`src/rtl/zeroriscy_vector_ex_stage_if.sv`:
```
// rtl/zeroriscy_vector_ex_stage_if.sv - issue, ALU, load, read and writeback signals of the vector execute stage
interface zeroriscy_vector_ex_stage_if #(
  parameter int NREGS  = 8,
  parameter int NLANES = 4
);
  localparam int RW = $clog2(NREGS);

  logic                     in_valid;
  logic                     in_ready;
  logic [3:0]               in_opcode;
  logic [RW-1:0]            in_vd;
  logic [RW-1:0]            in_vs1;
  logic [RW-1:0]            in_vs2;
  logic                     in_bsel;
  logic [31:0]              in_scalar;

  logic [NLANES-1:0][31:0]  alu_arg_a;
  logic [NLANES-1:0][31:0]  alu_arg_b;
  logic [3:0]               alu_opcode;
  logic [NLANES-1:0][31:0]  alu_res;

  logic                     ext_we;
  logic                     ext_ready;
  logic [RW-1:0]            ext_vd;
  logic [NLANES-1:0][31:0]  ext_data;

  logic [RW-1:0]            rd_vs;
  logic [NLANES-1:0][31:0]  rd_data;

  logic                     wb_valid;
  logic [RW-1:0]            wb_vd;
  logic [NLANES-1:0][31:0]  wb_data;
  logic                     err;
  logic                     busy;

  modport master (
    output in_valid, in_opcode, in_vd, in_vs1, in_vs2, in_bsel, in_scalar,
    output alu_res, ext_we, ext_vd, ext_data, rd_vs,
    input  in_ready, alu_arg_a, alu_arg_b, alu_opcode, ext_ready, rd_data,
    input  wb_valid, wb_vd, wb_data, err, busy
  );

  modport slave (
    input  in_valid, in_opcode, in_vd, in_vs1, in_vs2, in_bsel, in_scalar,
    input  alu_res, ext_we, ext_vd, ext_data, rd_vs,
    output in_ready, alu_arg_a, alu_arg_b, alu_opcode, ext_ready, rd_data,
    output wb_valid, wb_vd, wb_data, err, busy
  );
endinterface

```
`src/rtl/zeroriscy_vector_ex_stage.sv`:
```
// rtl/zeroriscy_vector_ex_stage.sv - vector execute stage: regfile, operand fetch with forwarding, writeback
module zeroriscy_vector_ex_stage #(
  parameter int NREGS  = 8,
  parameter int NLANES = 4
) (
  input logic                      clk,
  input logic                      rst,
  zeroriscy_vector_ex_stage_if.slave vif
);
  localparam int RW = $clog2(NREGS);
  typedef logic [NLANES-1:0][31:0] vec_t;

  vec_t          rf [NREGS];

  logic          op_valid;
  logic          op_legal;
  logic [3:0]    op_opcode;
  logic [RW-1:0] op_vd;
  vec_t          op_a;
  vec_t          op_b;

  logic          wb_v;
  logic          wb_legal;
  logic [RW-1:0] wb_vd_q;
  vec_t          wb_data_q;

  logic          accept;
  logic          ext_go;
  logic          wb_write;
  logic          in_legal;
  vec_t          src_a;
  vec_t          src_b;

  // Youngest legal producer wins: op stage (still in the ALU), then writeback, then the regfile.
  function automatic vec_t fetch(input logic [RW-1:0] vs,
                                 input logic op_fwd, input logic [RW-1:0] op_dst, input vec_t op_res,
                                 input logic wb_fwd, input logic [RW-1:0] wb_dst, input vec_t wb_res,
                                 input vec_t rf_val);
    if (op_fwd && op_dst == vs)
      return op_res;
    else if (wb_fwd && wb_dst == vs)
      return wb_res;
    else
      return rf_val;
  endfunction

  assign wb_write      = wb_v & wb_legal;
  assign accept        = vif.in_valid & ~vif.ext_we;
  assign ext_go        = vif.ext_we & ~op_valid & ~wb_write;
  assign in_legal      = (vif.in_opcode <= 4'd4);

  assign vif.in_ready   = ~vif.ext_we;
  assign vif.ext_ready  = ext_go;
  assign vif.alu_arg_a  = op_a;
  assign vif.alu_arg_b  = op_b;
  assign vif.alu_opcode = op_opcode;
  assign vif.rd_data    = rf[vif.rd_vs];
  assign vif.wb_valid   = wb_write;
  assign vif.wb_vd      = wb_vd_q;
  assign vif.wb_data    = wb_data_q;
  assign vif.err        = wb_v & ~wb_legal;
  assign vif.busy       = op_valid | wb_write;

  always_comb begin
    src_a = fetch(vif.in_vs1, op_valid & op_legal, op_vd, vif.alu_res,
                  wb_write, wb_vd_q, wb_data_q, rf[vif.in_vs1]);
    src_b = fetch(vif.in_vs2, op_valid & op_legal, op_vd, vif.alu_res,
                  wb_write, wb_vd_q, wb_data_q, rf[vif.in_vs2]);
    if (vif.in_bsel)
      src_b = {NLANES{vif.in_scalar}};
  end

  always_ff @(posedge clk or posedge rst) begin
    if (rst) begin
      for (int i = 0; i < NREGS; i++)
        rf[i] <= '0;
      op_valid  <= 1'b0;
      op_legal  <= 1'b0;
      op_opcode <= '0;
      op_vd     <= '0;
      op_a      <= '0;
      op_b      <= '0;
      wb_v      <= 1'b0;
      wb_legal  <= 1'b0;
      wb_vd_q   <= '0;
      wb_data_q <= '0;
    end else begin
      // ext_go excludes a pending writeback, so the two regfile writes never collide.
      if (wb_write)
        rf[wb_vd_q] <= wb_data_q;
      else if (ext_go)
        rf[vif.ext_vd] <= vif.ext_data;

      op_valid <= accept;
      if (accept) begin
        op_legal  <= in_legal;
        op_opcode <= vif.in_opcode;
        op_vd     <= vif.in_vd;
        op_a      <= src_a;
        op_b      <= src_b;
      end

      wb_v <= op_valid;
      if (op_valid) begin
        wb_legal  <= op_legal;
        wb_vd_q   <= op_vd;
        wb_data_q <= vif.alu_res;
      end
    end
  end
endmodule

```
`src/flat_wrapper.sv`:
```
// flat-port wrapper written by rule: the top's interface ports become plain ports
module zeroriscy_vector_ex_stage_flat 
#(
  parameter int NREGS  = 8,
  parameter int NLANES = 4
)
  (clk, rst, vif_in_valid, vif_in_opcode, vif_in_vd, vif_in_vs1, vif_in_vs2, vif_in_bsel, vif_in_scalar, vif_alu_res, vif_ext_we, vif_ext_vd, vif_ext_data, vif_rd_vs, vif_in_ready, vif_alu_arg_a, vif_alu_arg_b, vif_alu_opcode, vif_ext_ready, vif_rd_data, vif_wb_valid, vif_wb_vd, vif_wb_data, vif_err, vif_busy);
  zeroriscy_vector_ex_stage_if #(.NREGS(NREGS), .NLANES(NLANES)) vif_i ();
  input logic clk;
  input logic rst;
  input wire logic [$bits(vif_i.in_valid)-1:0] vif_in_valid;
  input wire logic [$bits(vif_i.in_opcode)-1:0] vif_in_opcode;
  input wire logic [$bits(vif_i.in_vd)-1:0] vif_in_vd;
  input wire logic [$bits(vif_i.in_vs1)-1:0] vif_in_vs1;
  input wire logic [$bits(vif_i.in_vs2)-1:0] vif_in_vs2;
  input wire logic [$bits(vif_i.in_bsel)-1:0] vif_in_bsel;
  input wire logic [$bits(vif_i.in_scalar)-1:0] vif_in_scalar;
  input wire logic [$bits(vif_i.alu_res)-1:0] vif_alu_res;
  input wire logic [$bits(vif_i.ext_we)-1:0] vif_ext_we;
  input wire logic [$bits(vif_i.ext_vd)-1:0] vif_ext_vd;
  input wire logic [$bits(vif_i.ext_data)-1:0] vif_ext_data;
  input wire logic [$bits(vif_i.rd_vs)-1:0] vif_rd_vs;
  output wire logic [$bits(vif_i.in_ready)-1:0] vif_in_ready;
  output wire logic [$bits(vif_i.alu_arg_a)-1:0] vif_alu_arg_a;
  output wire logic [$bits(vif_i.alu_arg_b)-1:0] vif_alu_arg_b;
  output wire logic [$bits(vif_i.alu_opcode)-1:0] vif_alu_opcode;
  output wire logic [$bits(vif_i.ext_ready)-1:0] vif_ext_ready;
  output wire logic [$bits(vif_i.rd_data)-1:0] vif_rd_data;
  output wire logic [$bits(vif_i.wb_valid)-1:0] vif_wb_valid;
  output wire logic [$bits(vif_i.wb_vd)-1:0] vif_wb_vd;
  output wire logic [$bits(vif_i.wb_data)-1:0] vif_wb_data;
  output wire logic [$bits(vif_i.err)-1:0] vif_err;
  output wire logic [$bits(vif_i.busy)-1:0] vif_busy;
  assign vif_i.in_valid = vif_in_valid;
  assign vif_i.in_opcode = vif_in_opcode;
  assign vif_i.in_vd = vif_in_vd;
  assign vif_i.in_vs1 = vif_in_vs1;
  assign vif_i.in_vs2 = vif_in_vs2;
  assign vif_i.in_bsel = vif_in_bsel;
  assign vif_i.in_scalar = vif_in_scalar;
  assign vif_i.alu_res = vif_alu_res;
  assign vif_i.ext_we = vif_ext_we;
  assign vif_i.ext_vd = vif_ext_vd;
  assign vif_i.ext_data = vif_ext_data;
  assign vif_i.rd_vs = vif_rd_vs;
  assign vif_in_ready = vif_i.in_ready;
  assign vif_alu_arg_a = vif_i.alu_arg_a;
  assign vif_alu_arg_b = vif_i.alu_arg_b;
  assign vif_alu_opcode = vif_i.alu_opcode;
  assign vif_ext_ready = vif_i.ext_ready;
  assign vif_rd_data = vif_i.rd_data;
  assign vif_wb_valid = vif_i.wb_valid;
  assign vif_wb_vd = vif_i.wb_vd;
  assign vif_wb_data = vif_i.wb_data;
  assign vif_err = vif_i.err;
  assign vif_busy = vif_i.busy;
  zeroriscy_vector_ex_stage #(.NREGS(NREGS), .NLANES(NLANES)) u_core (.clk(clk), .rst(rst), .vif(vif_i));
endmodule
```
`config.mk`:
```
export PLATFORM = asap7
export DESIGN_NAME = zeroriscy_vector_ex_stage_flat
export DESIGN_NICKNAME = d
export VERILOG_FILES = /design/src/rtl/zeroriscy_vector_ex_stage_if.sv /design/src/rtl/zeroriscy_vector_ex_stage.sv /design/src/flat_wrapper.sv
export SDC_FILE = /design/constraint.sdc
export NUM_CORES = 2
export LEC_CHECK = 0
export ABC_CLOCK_PERIOD_IN_PS = 2890
export BUFFER_PORTS_ARGS = -buffer_cell BUFx2_ASAP7_75t_R
export CORE_MARGIN = 1
export CORE_UTILIZATION = 40
export CORNER = BC
export DETAILED_ROUTE_END_ITERATION = 10
export PLACE_DENSITY = 0.6
export SYNTH_ARGS = -nofsm -noshare
export SYNTH_HDL_FRONTEND = slang
export SYNTH_SLANG_ARGS = --single-unit
```
`constraint.sdc`:
```
# times in ps, capacitances in fF
create_clock -name clk -period 2890 [get_ports clk]
set_clock_uncertainty 10 [all_clocks]
set_input_delay 0 -clock clk [delete_from_list [all_inputs] [get_ports clk]]
set_output_delay 0 -clock clk [all_outputs]
set_load 5 [all_outputs]
```
==> results.toml <==
[routing]
dr.first_iter.drc_count = 3972
drc = 0
vias_per_cell = 9.23
wirelength_um = 72300
dr.pass1.iters = 8
drt-m2-wl_um = 20800
dr_wl_m4_um = 13500
wire_per_inst_um = 4.29
wl_m3_um = 33900
route.antenna.remaining_nets = 0
dr_total_vias = 156000

[layout]
diodes = 0
finalNetCount = 16400
drive_above_1_share_pct = 41.9
utilization_pct = 48.7
area_growth_pct = 21.3

[floorplanning]
ioPinCount = 836
rows = 230
die_y_um = 64.3
dieArea_mm2 = 0.00413
core_area_mm2 = 0.00386
die_w_um = 64.3
start_util_pct = 40.2

[cts]
clockBufferDepth = 4
hold_buffers = 2737
root_buffer = "BUFx16f"
cts_buffers = 90
path_clk_slew_ps = 16
htreeDepth = 3
cts_tree = "built"
cts_num_sinks = 1422
clk_latency_ps = 105
cts_setup_buffers = 0
cts_resized = 0

[synth]
seq_area_frac_synth_pct = 34.7
synth_ff_type = "DFFASRHQNx1"
synth_seq_cells = 1422
async_flop_share_pct = 100
synth_area_mm2 = 0.00155
synth_cell_types = 34
yosys_warnings = 1
syn_area_per_cell_um2 = 0.131
netlist_instances = 11900

[critical_path]
cp_top_family = "buffers and inverters"
end_kind = "flip-flop"
crit_fanout = 126
worst_setup_path_start_kind = "flip-flop"
slowest_stage = "BUFx3"
required_ps = 2968
critical_path_arrival_ps = 639
path_depth = 8
critical_path_class = "reg -> reg"
crit_chain = "OR2x6 > INVx4 > AO21x2 > BUFx6f > BUFx3 > BUFx3 > BUFx6f > AO22x1"
crit_buf_inv = 5
max_stage_delay_ps = 66
ff2ff_path_depth = 8

[sta]
rsz0062_at_grt = "false"
hold_viol = 5
tns_ps = 0
worst_pin_slew_ps = 356
fmax_mhz = 1780
fin_crit_ps = 561
setup_violations = 0
slew_headroom_pct = -11.3
holdWs_ps = -5.15
period_share_pct = 19.4
drv_slew = 45

[global_route]
grt_max_degree = 127
grt_overflow = 0
grt_usage_pct = 19.7
grt_pass1_vias = 126000
grt_pass1_wl_um = 94600

[min_path]
min_path_type = "in -> reg"
whs_path_depth = 4

[placement]
hpwl_um = 41300
gp_congestion = 0.602
io_buffer_count = 835

[power_and_ir_drop]
power_leakage_nw = 974
powerDensity_mw_per_mm2 = 1730
peakVddDrop_mv = 0.767

[outcome]
outcome = "complete, but fails checks"
violations = "hold timing, slew limit"

[run]
maxCapViolCount = 0
-- per-layer routing --
metal	global-route usage, %	share of wire, %
M5	6.19	5.4
M3	39.4	47
M7	0.0705	0.040
M6	0.247	0.23
M4	10.3	19
M2	41.1	29
-- state kept, by name, summed over array words and instances (netlist names), 3 cells and up --
name	flops
u_core.vif.alu_arg_a	128
u_core.vif.alu_arg_b	128
u_core.vif.wb_vd	3
u_core.vif.alu_opcode	4
u_core.op_vd	3
u_core.rf	1024
u_core.vif.wb_data	128
-- placed cells by master, fill, tap and decap left out, types with 81 or more instances in the layout --
| cell type | synthesis | layout |
|---|---|---|
| AOI221x1 | 128 | 128 |
| BUFx24 | 0 | 81 |
| OA211x2 | 1152 | 1152 |
| OA21x2 | 367 | 367 |
| OAI22x1 | 257 | 257 |
| NAND2x1 | 1064 | 1063 |
| AND3x1 | 134 | 129 |
| AOI22x1 | 384 | 384 |
| AO21x1 | 897 | 896 |
| AO22x1 | 1632 | 1632 |
| TIEHIx1 | 1 | 1422 |
| INVx1 | 1339 | 1327 |
| OAI21x1 | 134 | 134 |
| OR3x1 | 549 | 549 |
| BUFx2 | 1359 | 4000 |
| DFFASRHQNx1 | 1422 | 1422 |
| BUFx3 | 54 | 151 |
| AND2x2 | 838 | 835 |
-- worst min-delay path, delay by kind of cell --
kind	cells	cell delay (ps)
AO/OA/AOI/OAI	1	28
AND/OR/NAND/NOR	2	71
buffers and inverters	1	14
-- final timing paths --
kind,start,endpoint,slack [ps]
setup / recovery,u_core.wb_legal,u_core.rf[186],2329
hold / removal,vif_in_scalar[17],u_core.vif.alu_arg_b[49],-5
setup reg to reg,u_core.wb_legal,u_core.rf[186],2329
hold reg to reg,u_core.rf[715],u_core.rf[715],31
max in group asynchronous,rst,u_core.vif.alu_arg_a[19],2390
min in group asynchronous,rst,u_core.rf[852],20
-- cell type report --
cell class | count | area (um2)
inverters | 1342 | 59.2
well taps | 692 | 20.2
clock inverters | 28 | 3.60
fillers | 20000 | 1980
clock buffers | 128 | 44.6
flip-flops and latches | 1422 | 539
multi-input cells | 7608 | 837
repair buffers | 4211 | 316
tie cells | 1422 | 62.2
-- power by group --
part / total, mW / switching, mW / internal [mW]
Combinational: 1.35 / 0.673 / 0.677
Sequential: 1.13 / 0.217 / 0.916
Clock: 0.779 / 0.313 / 0.466
Total: 3.26 / 1.20 / 2.06
-- cells by family (layout without fill, tap and decap cells) --
logic type / count (synthesis) / after routing / share of synthesized area [%]
other: 1 / 1422 / 0.00282
and+or+nand+nor: 2610 / 2610 / 14.7
DFF: 1422 / 1422 / 34.7
xor gates and xnor gates: 15 / 15 / 0.158
AOI/OAI and AO/OA: 4983 / 4983 / 38.9
buffers and inverters: 2823 / 5709 / 11.4
-- Yosys cell counts (all sizes together) (6+ instances only) --
library cell | number | share of area, %
AND2 | 838 | 4.7
AOI22 | 384 | 3.6
OA211 | 1152 | 8.7
AND4 | 9 | 0.060
XNOR2 | 9 | 0.096
OR3 | 549 | 3.1
NOR2 | 6 | 0.034
AO22 | 1632 | 14
OA21 | 367 | 2.4
AND3 | 134 | 0.76
OAI21 | 134 | 1.0
OAI22 | 257 | 2.4
NAND2 | 1064 | 6.0
XOR2 | 6 | 0.062
AO221 | 32 | 0.30
AOI221 | 128 | 1.7
AO21 | 897 | 5.1
DFFASRHQN | 1422 | 35
INV | 1342 | 3.8
BUF | 1481 | 7.6
-- per-stage QoR --
step	power (mW)	setup slack [ps]	std cells	cell area, um2
2_1_floorplan	2.16	122	13300	1610
3_3_place_gp	2.30	2417	13500	1600
3_5_place_dp	2.30	2410	13500	1600
4_1_cts	3.20	2383	16400	1850
5_1_grt	3.32	2327	16900	1880
6_report	3.26	2329	16900	1880
Power figures use the tool's default switching activity.
